File: src/rtl/pic_core_sync_if.sv
// Host-side bus of the interrupt controller core: acknowledge/EOI strobes in,
// interrupt request and vector strobe out.
interface pic_core_sync_if #(
  parameter int ID_W  = 3,
  parameter int VEC_W = 8
) ();
  logic             inta;
  logic             eoi;
  logic             eoi_specific;
  logic [ID_W-1:0]  eoi_id;
  logic             int_o;
  logic             vec_valid;
  logic [VEC_W-1:0] vector;
  logic             spurious;

  modport master (
    output inta, eoi, eoi_specific, eoi_id,
    input  int_o, vec_valid, vector, spurious
  );

  modport slave (
    input  inta, eoi, eoi_specific, eoi_id,
    output int_o, vec_valid, vector, spurious
  );
endinterface

File: src/rtl/pic_core_sync.sv
// Synchronous interrupt controller core: request latching, masking, nested or
// rotating priority, two-pulse acknowledge and normal/specific/automatic EOI.
module pic_core_sync #(
  parameter int N_IRQ = 8,
  parameter int ID_W  = $clog2(N_IRQ),
  parameter int VEC_W = 8
) (
  input  logic             clk,
  input  logic             reset,
  input  logic [N_IRQ-1:0] irq,
  input  logic             level_mode,
  input  logic             rotate_mode,
  input  logic             aeoi,
  input  logic [N_IRQ-1:0] mask,
  input  logic [VEC_W-1:0] vector_base,
  output logic [N_IRQ-1:0] irr,
  output logic [N_IRQ-1:0] isr,
  pic_core_sync_if.slave   bus
);

  localparam int RW = ID_W + 1;
  localparam logic [RW-1:0]   NONE_RANK = RW'(N_IRQ);
  localparam logic [ID_W-1:0] LAST_ID   = ID_W'(N_IRQ - 1);

  typedef enum logic [1:0] {IDLE, PEND, ACK1} state_t;

  state_t           state_r;
  logic [N_IRQ-1:0] irq_q_r;
  logic [N_IRQ-1:0] irr_r;
  logic [N_IRQ-1:0] isr_r;
  logic [ID_W-1:0]  last_r;
  logic [ID_W-1:0]  sel_id_r;
  logic             spur_r;
  logic             int_o_r;
  logic             vec_valid_r;
  logic             spurious_r;
  logic [VEC_W-1:0] vector_r;

  logic [ID_W-1:0]  start_s;
  logic [RW-1:0]    cand_rank_s;
  logic [RW-1:0]    isr_rank_s;
  logic [ID_W-1:0]  cand_id_s;
  logic [ID_W-1:0]  isr_top_s;
  logic             eligible_s;
  logic [N_IRQ-1:0] isr_set_s;
  logic [N_IRQ-1:0] isr_clr_s;
  logic             last_upd_s;
  logic [ID_W-1:0]  last_nxt_s;
  logic [VEC_W-1:0] vector_nxt_s;

  // (start + off) mod N_IRQ, with both operands already below N_IRQ
  function automatic logic [ID_W-1:0] wrap_idx(input logic [ID_W-1:0] start,
                                               input logic [RW-1:0]   off);
    logic [RW:0] sum;
    sum = (RW+1)'(start) + (RW+1)'(off);
    if (sum >= (RW+1)'(N_IRQ)) begin
      sum = sum - (RW+1)'(N_IRQ);
    end else begin
      sum = sum;
    end
    return ID_W'(sum);
  endfunction

  // Rank (0 = highest priority) of the first set bit scanning from start; N_IRQ if none
  function automatic logic [RW-1:0] first_rank(input logic [N_IRQ-1:0] v,
                                               input logic [ID_W-1:0]  start);
    logic [RW-1:0] r;
    logic          found;
    r     = NONE_RANK;
    found = 1'b0;
    for (int k = 0; k < N_IRQ; k++) begin
      if (!found && v[wrap_idx(start, RW'(k))]) begin
        r     = RW'(k);
        found = 1'b1;
      end else begin
        r = r;
      end
    end
    return r;
  endfunction

  function automatic logic [N_IRQ-1:0] onehot(input logic [ID_W-1:0] id);
    return {{(N_IRQ-1){1'b0}}, 1'b1} << id;
  endfunction

  // Priority resolver and isr/last update terms
  always_comb begin
    isr_clr_s  = '0;
    last_upd_s = 1'b0;
    last_nxt_s = last_r;
    if (rotate_mode) begin
      start_s = wrap_idx(last_r, RW'(1));
    end else begin
      start_s = '0;
    end
    cand_rank_s = first_rank(irr_r & ~mask, start_s);
    isr_rank_s  = first_rank(isr_r, start_s);
    cand_id_s   = wrap_idx(start_s, cand_rank_s);
    isr_top_s   = wrap_idx(start_s, isr_rank_s);
    // an empty isr ranks N_IRQ, so any real candidate beats it
    eligible_s  = (cand_rank_s != NONE_RANK) && (cand_rank_s < isr_rank_s);

    if ((state_r == PEND) && bus.inta && eligible_s) begin
      isr_set_s = onehot(cand_id_s);
    end else begin
      isr_set_s = '0;
    end

    if ((state_r == ACK1) && bus.inta && aeoi && !spur_r) begin
      isr_clr_s  = isr_clr_s | onehot(sel_id_r);
      last_upd_s = 1'b1;
      last_nxt_s = sel_id_r;
    end else begin
      isr_clr_s = isr_clr_s;
    end

    if (bus.eoi && bus.eoi_specific) begin
      if (RW'(bus.eoi_id) < NONE_RANK) begin
        isr_clr_s  = isr_clr_s | onehot(bus.eoi_id);
        last_upd_s = 1'b1;
        last_nxt_s = bus.eoi_id;
      end else begin
        last_upd_s = last_upd_s;
      end
    end else if (bus.eoi && (isr_rank_s != NONE_RANK)) begin
      isr_clr_s  = isr_clr_s | onehot(isr_top_s);
      last_upd_s = 1'b1;
      last_nxt_s = isr_top_s;
    end else begin
      last_upd_s = last_upd_s;
    end

    vector_nxt_s             = vector_base;
    vector_nxt_s[ID_W-1:0]   = sel_id_r;
  end

  // Request/in-service registers and the acknowledge FSM
  always_ff @(posedge clk or posedge reset) begin
    if (reset) begin
      state_r     <= IDLE;
      irq_q_r     <= '0;
      irr_r       <= '0;
      isr_r       <= '0;
      last_r      <= LAST_ID;
      sel_id_r    <= '0;
      spur_r      <= 1'b0;
      int_o_r     <= 1'b0;
      vec_valid_r <= 1'b0;
      spurious_r  <= 1'b0;
      vector_r    <= '0;
    end else begin
      irq_q_r <= irq;
      if (level_mode) begin
        irr_r <= irq;
      end else begin
        irr_r <= (irr_r | (irq & ~irq_q_r)) & ~isr_set_s;
      end
      // set is OR-ed last so an acknowledge wins over a same-cycle EOI
      isr_r <= (isr_r & ~isr_clr_s) | isr_set_s;
      if (last_upd_s) begin
        last_r <= last_nxt_s;
      end else begin
        last_r <= last_r;
      end
      vec_valid_r <= 1'b0;
      spurious_r  <= 1'b0;

      case (state_r)
        IDLE: begin
          int_o_r <= eligible_s;
          if (eligible_s) begin
            state_r <= PEND;
          end else begin
            state_r <= IDLE;
          end
        end
        PEND: begin
          if (bus.inta) begin
            state_r <= ACK1;
            int_o_r <= 1'b0;
            if (eligible_s) begin
              sel_id_r <= cand_id_s;
              spur_r   <= 1'b0;
            end else begin
              sel_id_r <= LAST_ID;
              spur_r   <= 1'b1;
            end
          end else if (!eligible_s) begin
            state_r <= IDLE;
            int_o_r <= 1'b0;
          end else begin
            state_r <= PEND;
          end
        end
        ACK1: begin
          int_o_r <= 1'b0;
          if (bus.inta) begin
            vec_valid_r <= 1'b1;
            spurious_r  <= spur_r;
            vector_r    <= vector_nxt_s;
            state_r     <= IDLE;
          end else begin
            state_r <= ACK1;
          end
        end
        default: begin
          state_r <= IDLE;
          int_o_r <= 1'b0;
        end
      endcase
    end
  end

  assign irr           = irr_r;
  assign isr           = isr_r;
  assign bus.int_o     = int_o_r;
  assign bus.vec_valid = vec_valid_r;
  assign bus.vector    = vector_r;
  assign bus.spurious  = spurious_r;

endmodule

File: src/flat_wrapper.sv
// flat-port wrapper written by rule: the top's interface ports become plain ports
module pic_core_sync_flat 
#(
  parameter int N_IRQ = 8,
  parameter int ID_W  = $clog2(N_IRQ),
  parameter int VEC_W = 8
)
  (clk, reset, irq, level_mode, rotate_mode, aeoi, mask, vector_base, irr, isr, bus_inta, bus_eoi, bus_eoi_specific, bus_eoi_id, bus_int_o, bus_vec_valid, bus_vector, bus_spurious);
  pic_core_sync_if #(.ID_W(ID_W), .VEC_W(VEC_W)) bus_i ();
  input  logic clk;
  input  logic reset;
  input  logic [N_IRQ-1:0] irq;
  input  logic level_mode;
  input  logic rotate_mode;
  input  logic aeoi;
  input  logic [N_IRQ-1:0] mask;
  input  logic [VEC_W-1:0] vector_base;
  output logic [N_IRQ-1:0] irr;
  output logic [N_IRQ-1:0] isr;
  input wire logic [$bits(bus_i.inta)-1:0] bus_inta;
  input wire logic [$bits(bus_i.eoi)-1:0] bus_eoi;
  input wire logic [$bits(bus_i.eoi_specific)-1:0] bus_eoi_specific;
  input wire logic [$bits(bus_i.eoi_id)-1:0] bus_eoi_id;
  output wire logic [$bits(bus_i.int_o)-1:0] bus_int_o;
  output wire logic [$bits(bus_i.vec_valid)-1:0] bus_vec_valid;
  output wire logic [$bits(bus_i.vector)-1:0] bus_vector;
  output wire logic [$bits(bus_i.spurious)-1:0] bus_spurious;
  assign bus_i.inta = bus_inta;
  assign bus_i.eoi = bus_eoi;
  assign bus_i.eoi_specific = bus_eoi_specific;
  assign bus_i.eoi_id = bus_eoi_id;
  assign bus_int_o = bus_i.int_o;
  assign bus_vec_valid = bus_i.vec_valid;
  assign bus_vector = bus_i.vector;
  assign bus_spurious = bus_i.spurious;
  pic_core_sync #(.N_IRQ(N_IRQ), .ID_W(ID_W), .VEC_W(VEC_W)) u_core (.clk(clk), .reset(reset), .irq(irq), .level_mode(level_mode), .rotate_mode(rotate_mode), .aeoi(aeoi), .mask(mask), .vector_base(vector_base), .irr(irr), .isr(isr), .bus(bus_i));
endmodule
File: config.mk
export PLATFORM = asap7
export DESIGN_NAME = pic_core_sync_flat
export DESIGN_NICKNAME = d
export VERILOG_FILES = /design/src/rtl/pic_core_sync_if.sv /design/src/rtl/pic_core_sync.sv /design/src/flat_wrapper.sv
export SDC_FILE = /design/constraint.sdc
export NUM_CORES = 1
export LEC_CHECK = 0
export ABC_AREA = 1
export BUFFER_PORTS_ARGS = -buffer_cell BUFx4_ASAP7_75t_R
export CORE_ASPECT_RATIO = 1.5
export CORE_MARGIN = 3
export CORE_UTILIZATION = 59
export CORNER = BC
export DETAILED_ROUTE_END_ITERATION = 16
export HOLD_SLACK_MARGIN = 15.0
export PLACE_DENSITY = 0.86
export REMOVE_ABC_BUFFERS = 1
export SLEW_MARGIN = 5
export SYNTH_ARGS = -nofsm -noshare
export SYNTH_HDL_FRONTEND = slang
export SYNTH_SLANG_ARGS = --single-unit
File: constraint.sdc
# times in ps, capacitances in fF
create_clock -name clk -period 520 [get_ports clk]
set_input_delay 104 -clock clk [delete_from_list [all_inputs] [get_ports clk]]
set_output_delay 104 -clock clk [all_outputs]
set_load 1 [all_outputs]
==> results of run 1 <==
layer usage:
| layer | global-route usage, % | part of all wire (%) |
|---|---|---|
| M7 | 0 | 0 |
| M2 | 9.45 | 25 |
| M6 | 0 | 0 |
| M5 | 3.17 | 7.8 |
| M3 | 14.3 | 58 |
| M4 | 2.17 | 8.8 |
cell families (layout without fill, tap and decap cells):
| group | Yosys count | after routing |
|---|---|---|
| flops | 44 | 44 |
| buf+inv | 94 | 147 |
| compound gates | 139 | 139 |
| fa+ha+maj | 2 | 2 |
| other cells | 1 | 44 |
| xor+xnor | 8 | 8 |
| simple gates | 200 | 200 |
flip-flops by register name, indices dropped and copies added (netlist names):
register	count
u_core.bus.vector	8
u_core.sel_id_r	3
u_core.last_r	3
u_core.irr	8
u_core.spur_r	1
u_core.bus.spurious	1
u_core.bus.int_o	1
u_core.isr	8
u_core.state_r	2
u_core.irq_q_r	8
u_core.bus.vec_valid	1
stage by stage:
stage	worst slack (ps)	util, %
after floorplan	74.4	-
after global placement	29.5	69.9
after detailed placement	24.6	69.9
after CTS	69.2	70.7
after global routing	53.7	70.7
final	64.3	70.7
path summary, 6_finish.rpt:
kind	from	end	slack, ps	cells after the start
setup reg to reg	u_core.last_r[0]	u_core.irr[0]	89	18
max in group asynchronous	reset	u_core.bus.vector[7]	326	3
min in group asynchronous	reset	u_core.state_r[0]	116	2
hold / removal	u_core.bus.vector[2]	u_core.bus.vector[2]	48	2
hold reg to reg	u_core.bus.vector[2]	u_core.bus.vector[2]	48	2
setup / recovery	rotate_mode	u_core.last_r[2]	64	18
tightest hold or removal path: stages (launching register included):
cell and delay [ps]:
DFFASRHQNx1 39, INVx1 7, AO21x1 15
power by group through the flow:
stage / clock [mW] / sequential, mW / combinational [mW]
finish: 0.0781 / 0.203 / 0.986
global route: 0.0830 / 0.205 / 1.03
CTS: 0.0786 / 0.203 / 0.984
detailed placement: 0 / 0.206 / 0.981
global placement: 0 / 0.205 / 0.967
floorplan: 0 / 0.207 / 0.829
synthesized netlist by cell type (3+ instances only):
master / n
AO21x1: 28
OR4x1: 12
INVx1: 73
BUFx12f: 3
NOR3x1: 3
BUFx2: 5
XOR2x2: 5
NAND3x1: 9
OR3x1: 3
OA211x2: 5
NOR2x2: 5
BUFx6f: 7
DFFASRHQNx1: 44
OAI21x1: 65
AND3x1: 19
NAND2x2: 7
OA22x2: 3
OA21x2: 5
NAND2x1: 75
NOR2x1: 51
AND2x2: 13
AOI21x1: 28
area by class of cell:
class,count,area share (%)
Multi-Input combinational cell,349,53.5
Sequential cell,44,24.3
Timing Repair Buffer,63,9.36
Inverter,77,5.06
Tap cell,88,3.74
Tie cell,44,2.81
Clock buffer,6,1.09
Clock inverter,1,0.128
==> results.yml, run 1 <==
synth:
  synth_xor_area_share_pct: 2.19
  synthAdderAreaFrac_pct: 0.689
  ys_top_cells_by_area: "DFFASRHQNx1, OAI21x1, NAND2x1, NOR2x1, AOI21x1"
  synth_compound_area_share_pct: 26.4
  ys_types: 36
  synth_area_um2: 59.2
  async_flop_share_pct: 100
  ys_seq_area_share_pct: 28.2
  synth_flop_cell: "DFFASRHQNx1"
  synth_comb_area_leader: "simple AND/OR/NAND/NOR gates"
  synth_cells: 488
  synth_top_area_share_pct: 28.2
  ys_seq_elements: 44
  synth_top_area_cell: "DFFASRHQNx1"
  synth_warnings: 1
  synthSimpleGateAreaFrac_pct: 32.6
  avgSynthCellArea_um2: 0.121
route:
  routed-via-count: 4361
  post_drt_wl_per_cell_um: 1.90
  drc: 0
  m2_length_um: 321
  vias_per_cell: 6.49
  drt_first_pass_iters: 4
  ant_nets: 0
  route.m3.wl_um: 740
  wl_um: 1270
  dr.first_iter.drc_count: 99
  dr_wl_m4_um: 112
finish:
  drive_gt1_share_pct: 20.9
  multi_input_area_um2: 36.6
  fillers: 532
  nets: 621
  final_area_um2: 68.5
  seq_area_um2: 16.7
  layout_commonest_cell: "NAND2x1"
  final_cell_mix: "NAND2x1, INVx1, OAI21x1"
  antenna-diode-count: 0
  instances_no_fill: 672
  syn_to_final_growth_pct: 15.7
sta:
  worst_clock_skew_ps: 2.40
  hold_viol: 0
  min_period_ps: 456
  fmax_ghz: 2.19
  maxSlewViolCount: 0
  finalCritPeriodShare_pct: 87.6
  slew_headroom_pct: 38.1
  setup-violations-final: 0
  tightest_slew_ps: 198
  finalSetupTns_ps: 0
  rsz0062_at_grt: "false"
  hold-worst-slack_ps: 48.1
setup_path:
  path_max_fanout: 13
  crit_arrival_ps: 485
  worst_setup_path_end_kind: "register"
  start_kind: "input pin"
  crit_family: "simple AND/OR/NAND/NOR gates"
  cp_slowest_cell: "AND2x2"
  worstPathCellList: "BUFx4 > AND2x2 > INVx2 > AOI21x1 > INVx1 > AND2x2 > OAI21x1 > OAI21x1 > NOR2x2 > OAI21x1 > NAND2x1 > NAND2x1 > FAx1 > XNOR2x2 > XOR2x2 > INVx1 > NAND2x1 > AO21x1"
  cpPeakStageDelay_ps: 37
  required_ps: 550
  critPathBufInv: 4
  critPathKind: "in -> reg"
place:
  dp_hpwl_um: 1120
  place.gp.congestion: 0.593
  place_inst: 665
  io_buffers: 58
  postPlaceCellArea_um2: 67.7
clock_tree:
  path_clk_slew_ps: 18
  clkSinkCount: 44
  cts_buffer_depth: 2
  cts_hold_buffers: 0
  h-tree-depth: 2
  numCtsBuffers: 5
  cts_root_buf: "BUFx4"
  clk_latency_ps: 43
  cts_resized: 0
  cts_setup_buffers: 0
  cts_tree: "built"
flow_run:
  maxCapViolCount: 0
floorplan:
  ioPinCount: 62
  initial_core_util_pct: 61.2
  die_w_um: 14.2
  die_y_um: 18.3
  core_um2: 96.9
  dieArea_um2: 259
  rows: 44
grt:
  grt_usage_pct: 6.07
  grt_max_degree: 32
  overflow: 0
  grt_pass1_vias: 4305
  grt_pass1_wl_um: 2060
power_and_ir_drop:
  cellLeakagePower_nw: 35.8
  clkPwrFrac_pct: 6.2
  p_seq_share_pct: 16.0
  peakVddDrop_uv: 4360
  p_switching_mw: 0.706
  power_frac_comb_pct: 77.8
  internal-power_mw: 0.560
  p_total_mw: 1.27
  cellPowerDensity_mw_per_mm2: 18500
  switching_share_pct: 55.8
run_status:
  status: "finished clean"
worst_hold_path:
  hp-class: "reg -> reg"
No activity file was read; power rests on OpenSTA's default activity.
==> inputs of run 2 (changes only) <==
--- a/config.mk
+++ b/config.mk
@@ -14,7 +14,6 @@
 export DETAILED_ROUTE_END_ITERATION = 16
 export HOLD_SLACK_MARGIN = 15.0
 export PLACE_DENSITY = 0.86
-export REMOVE_ABC_BUFFERS = 1
 export SLEW_MARGIN = 5
 export SYNTH_ARGS = -nofsm -noshare
 export SYNTH_HDL_FRONTEND = slang
==> run 2 against run 1 <==
Worst hold slack improved by 0.36 ps. Utilization increased by 0.14 points. Combinational power about the same. Routed wire length increased by 0.47%. Clock power decreased by 1%. Global-route usage decreased by 0.11 points. Clock skew increased by 0.21 ps. Final cell count increased by 0.45%. Die area unchanged. Final area increased by 0.19%. Largest cell class unchanged.
==> results.yml, run 2 (same netlist as run 1, synthesis figures left out) <==
route:
  dr.first_iter.drc_count: 102
  post_drt_wl_per_cell_um: 1.90
  vias_per_cell: 6.49
  wl_um: 1280
  drt_first_pass_iters: 4
  drc: 0
  routed-via-count: 4378
  ant_nets: 0
grt:
  grt_pass1_wl_um: 2010
  grt_use_m3_pct: 14.6
  grt_usage_pct: 5.96
  grt_pass1_vias: 4281
  grt_max_degree: 25
  grtUsagem4_pct: 2.41
  overflow: 0
  busiest_layer: "M3"
  use_m2_pct: 8.73
setup_path:
  critPathKind: "in -> reg"
  path_max_fanout: 21
  crit_arrival_ps: 480
  required_ps: 549
  start_kind: "input pin"
  worst_setup_path_end_kind: "register"
floorplan:
  core_um2: 96.9
  initial_core_util_pct: 61.2
  dieArea_um2: 259
  ioPinCount: 62
  die_w_um: 14.2
  die_y_um: 18.3
  rows: 44
clock_tree:
  cts_buffer_depth: 2
  numCtsBuffers: 5
  clkSinkCount: 44
  cts_setup_buffers: 0
  cts_hold_buffers: 0
  clk_latency_ps: 43
  cts_root_buf: "BUFx4"
  cts_tree: "built"
  cts_resized: 0
  h-tree-depth: 2
  path_clk_slew_ps: 19
place:
  place.gp.congestion: 0.585
  io_buffers: 58
  dp_hpwl_um: 1120
  postPlaceCellArea_um2: 67.8
power_and_ir_drop:
  p_switching_mw: 0.707
  cellLeakagePower_nw: 35.8
  internal-power_mw: 0.560
  cellPowerDensity_mw_per_mm2: 18500
  switching_share_pct: 55.8
  peakVddDrop_uv: 5040
  clkPwrFrac_pct: 6.1
  p_seq_share_pct: 16.0
  power_frac_comb_pct: 77.9
sta:
  finalSetupTns_ps: 0
  tightest_slew_ps: 155
  setup-violations-final: 0
  hold_viol: 0
  finalCritPeriodShare_pct: 86.7
  worst_clock_skew_ps: 2.61
  min_period_ps: 451
  fmax_ghz: 2.22
  rsz0062_at_grt: "false"
  slew_headroom_pct: 51.4
  maxSlewViolCount: 0
finish:
  seq_area_um2: 16.7
  final_area_um2: 68.7
  nets: 623
  fin_util_pct: 70.9
  multi_input_area_um2: 36.6
  layout_commonest_cell: "NAND2x1"
  antenna-diode-count: 0
  drive_gt1_share_pct: 21.3
  syn_to_final_growth_pct: 15.9
  final_cell_mix: "NAND2x1, INVx1, OAI21x1"
  fillers: 526
flow_run:
  maxCapViolCount: 0
run_status:
  status: "finished clean"
worst_hold_path:
  hp-class: "reg -> reg"
[run 2: cell types whose count changed in the layout (fill, tap and decap cells not counted)]
cell / change
BUFx3: +3
BUFx12: -1
BUFx2: +1
BUFx6f: -1
BUFx8: +1
[run 2: area by class of cell]
cell class	count	area share, %
Clock buffer	7	1.10
Clock inverter	1	0.127
Inverter	77	5.05
Multi-Input combinational cell	349	53.4
Sequential cell	44	24.3
Tap cell	88	3.74
Tie cell	44	2.80
Timing Repair Buffer	65	9.51
[run 2: worst max-delay path, cell delays in order]
cell and delay, ps:
BUFx4 28, NAND2x2 44, NOR2x1 28, NOR2x1 13, NAND2x1 8, NAND2x1 14, NOR2x1 15, OAI21x1 20
NOR3x1 15, AOI21x1 19, NOR2x1 14, FAx1 23, XOR2x2 31, XNOR2x2 32, INVx2 16, OR3x1 23
NOR2x2 12, OAI21x1 10
[run 2: power groups by stage]
stage | logic [mW] | registers, mW | clock network [mW]
floorplan | 0.884 | 0.195 | 0
global placement | 0.970 | 0.205 | 0
detailed placement | 0.985 | 0.206 | 0
CTS | 0.988 | 0.203 | 0.0778
global route | 1.03 | 0.205 | 0.0815
finish | 0.987 | 0.203 | 0.0770
[run 2: per-stage QoR]
stage	std cells	power, mW	hold slack [ps]	setup slack [ps]
floorplan	531	1.08	46.2	81.6
global placement	667	1.17	47.7	32.7
detailed placement	667	1.19	47.9	28.0
CTS	675	1.27	48.4	72.7
global route	675	1.31	49.5	58.4
finish	675	1.27	48.4	69.2
[run 2: layer usage]
| layer | wire length, µm | share of wire (%) | up-vias |
|---|---|---|---|
| M7 | 0 | 0 | - |
| M6 | 0 | 0 | 0 |
| M5 | 94 | 7.3 | 0 |
| M4 | 117 | 9.1 | 57 |
| M3 | 745 | 58 | 201 |
| M2 | 322 | 25 | 2393 |
| M1 | - | - | 1727 |
[run 2: path summary, 6_finish.rpt]
check | start | endpoint | slack, ps | depth (start not counted)
max in group asynchronous | reset | u_core.sel_id_r[1] | 344 | 3
max | rotate_mode | u_core.irr[0] | 69 | 18
min | u_core.bus.vector[3] | u_core.bus.vector[3] | 48 | 2
min reg2reg | u_core.bus.vector[3] | u_core.bus.vector[3] | 48 | 2
min in group asynchronous | reset | u_core.irq_q_r[2] | 102 | 2
max reg2reg | u_core.last_r[0] | u_core.irr[0] | 86 | 17
==> inputs of run 3 (changes only) <==
--- a/config.mk
+++ b/config.mk
@@ -5,14 +5,12 @@
 export SDC_FILE = /design/constraint.sdc
 export NUM_CORES = 1
 export LEC_CHECK = 0
-export ABC_AREA = 1
 export BUFFER_PORTS_ARGS = -buffer_cell BUFx4_ASAP7_75t_R
 export CORE_ASPECT_RATIO = 1.5
 export CORE_MARGIN = 3
 export CORE_UTILIZATION = 59
 export CORNER = BC
 export DETAILED_ROUTE_END_ITERATION = 16
-export HOLD_SLACK_MARGIN = 15.0
 export PLACE_DENSITY = 0.86
 export SLEW_MARGIN = 5
 export SYNTH_ARGS = -nofsm -noshare
==> run 3 against run 2 <==
Via count down 0.39%. Combinational power is 4.0% lower. Flip-flop and latch count unchanged. Largest cell class unchanged.
==> results.yml, run 3 <==
sta:
  maxSlewViolCount: 0
  setup-violations-final: 0
  hold-worst-slack_ps: 47.4
  finalCritPeriodShare_pct: 85.1
  slew_headroom_pct: 41.7
  tightest_slew_ps: 186
  hold_viol: 0
  worst_clock_skew_ps: 2.92
  fmax_ghz: 2.26
  min_period_ps: 442
  finalSetupTns_ps: 0
  rsz0062_at_grt: "false"
setup_path:
  cp_slowest_cell: "OA211x2"
  cpMostUsedCell: "XNOR2x2"
  worstPathCellList: "BUFx4 > INVx1 > NOR3x1 > OA211x2 > NOR2x1 > AND5x1 > AO32x1 > AND2x2 > FAx1 > XNOR2x2 > XNOR2x2 > OR4x1 > OA22x2 > AO21x1"
  worst_setup_path_end_kind: "register"
  crit_family: "simple AND/OR/NAND/NOR gates"
  required_ps: 560
  cpPeakStageDelay_ps: 39
  critPathKind: "in -> reg"
  critPathBufInv: 2
  crit_arrival_ps: 482
  start_kind: "input pin"
  path_max_fanout: 35
worst_hold_path:
  hp-class: "reg -> reg"
grt:
  grt_pass1_vias: 4122
  grt_usage_pct: 6.30
  grt_max_degree: 36
  overflow: 0
  grt_pass1_wl_um: 2080
power_and_ir_drop:
  cellPowerDensity_mw_per_mm2: 18100
  switching_share_pct: 48.9
  power_frac_comb_pct: 76.6
  clkPwrFrac_pct: 5.9
  cellLeakagePower_nw: 34.2
  internal-power_mw: 0.632
  p_switching_mw: 0.605
  peakVddDrop_uv: 4630
  p_total_mw: 1.24
  p_seq_share_pct: 17.5
route:
  drt_first_pass_iters: 4
  post_drt_wl_per_cell_um: 2.25
  wl_um: 1360
  vias_per_cell: 7.20
  drc: 0
  dr.first_iter.drc_count: 159
  routed-via-count: 4361
  ant_nets: 0
floorplan:
  rows: 44
  ioPinCount: 62
  initial_core_util_pct: 61.0
  dieArea_um2: 258
  die_w_um: 14.1
  core_um2: 96.2
  die_y_um: 18.2
clock_tree:
  cts_tree: "built"
  path_clk_slew_ps: 20
  numCtsBuffers: 5
  h-tree-depth: 2
  cts_root_buf: "BUFx4"
  cts_buffer_depth: 2
  cts_resized: 0
  clk_latency_ps: 43
  cts_setup_buffers: 0
  clkSinkCount: 44
  cts_hold_buffers: 0
finish:
  drive_gt1_share_pct: 36.7
  layout_commonest_cell: "BUFx4"
  nets: 554
  instances_no_fill: 606
  antenna-diode-count: 0
  syn_to_final_growth_pct: 16.2
  final_cell_mix: "BUFx4, INVx1, DFFASRHQNx1, TIEHIx1, AND3x1"
synth:
  ys_types: 43
  synth_area_um2: 58.7
  ys_seq_area_share_pct: 28.4
  synth_flop_cell: "DFFASRHQNx1"
  avgSynthCellArea_um2: 0.139
  synth_cells: 421
  yosys-top-cells-count: "DFFASRHQNx1, INVx1, AND3x1"
  synth_top_area_cell: "DFFASRHQNx1"
  ys_seq_elements: 44
  async_flop_share_pct: 100
  synth_warnings: 1
  ys_top_cells_by_area: "DFFASRHQNx1, AO211x2, AOI211x1, AO221x1, AND3x1"
  synth_top_area_share_pct: 28.4
flow_run:
  maxCapViolCount: 0
place:
  place.gp.congestion: 0.586
  dp_hpwl_um: 1140
  io_buffers: 58
  place_inst: 598
run_status:
  status: "finished clean"
run 3: changes by cell type after synthesis, sizes merged, moves of 10 or more:
cell and change:
AOI21 -11, OR2 +10, OA21 +17, AOI211 +17
AO221 +20, INV -32, AND3 +11, OAI21 -55
AO211 +16, NOR2 -37, NAND2 -56
run 3: power groups by stage:
stage | Clock [mW] | Combinational (mW) | Sequential [mW]
detailed placement | 0 | 0.941 | 0.219
global route | 0.0775 | 0.985 | 0.219
CTS | 0.0738 | 0.945 | 0.216
global placement | 0 | 0.927 | 0.219
floorplan | 0 | 0.848 | 0.203
finish | 0.0730 | 0.948 | 0.216
run 3: logic make-up after synthesis:
| family | synth area share, % |
|---|---|
| AOI/OAI and AO/OA | 38.2 |
| adders and majority gates | 0.695 |
| other | 0.0745 |
| buffers and inverters | 7.18 |
| DFF | 28.4 |
| and+or+nand+nor | 21.3 |
| xor gates and xnor gates | 4.10 |
run 3: path summary, 6_finish.rpt:
path                                   from             endpoint  slack (ps)  depth (start not counted)
max                             rotate_mode        u_core.irr[1]          78                         14
min                           u_core.spur_r  u_core.bus.spurious          47                          1
max reg2reg                u_core.last_r[0]        u_core.irr[1]          91                         14
min reg2reg                   u_core.spur_r  u_core.bus.spurious          47                          1
max in group asynchronous             reset        u_core.isr[6]         326                          3
min in group asynchronous             reset    u_core.irq_q_r[3]         108                          2
run 3: layer usage:
layer | global-route usage (%) | wire [µm]
M2 | 10.1 | 378
M3 | 15.4 | 791
M4 | 2.34 | 122
M5 | 2.29 | 70
M6 | 0 | 0
M7 | 0 | 0
run 3: per-stage QoR:
stage	setup WS [ps]	utilization (%)	cell area, µm²
2_1_floorplan	93.0	-	60.6
3_5_place_dp	40.7	70.1	67.5
4_1_cts	86.7	70.9	68.2
3_3_place_gp	47.2	70.1	67.5
6_report	77.6	70.9	68.2
5_1_grt	71.8	70.9	68.2
run 3: cell type report:
cell class / instances / area [µm²]
multi-input combinational: 312 / 37.8
tie: 44 / 1.92
tap: 88 / 2.57
clock buffer: 6 / 0.583
fill: 499 / 28.0
sequential: 44 / 16.7
clock inverter: 2 / 0.190
timing repair buffer: 65 / 6.53
inverter: 45 / 2.00
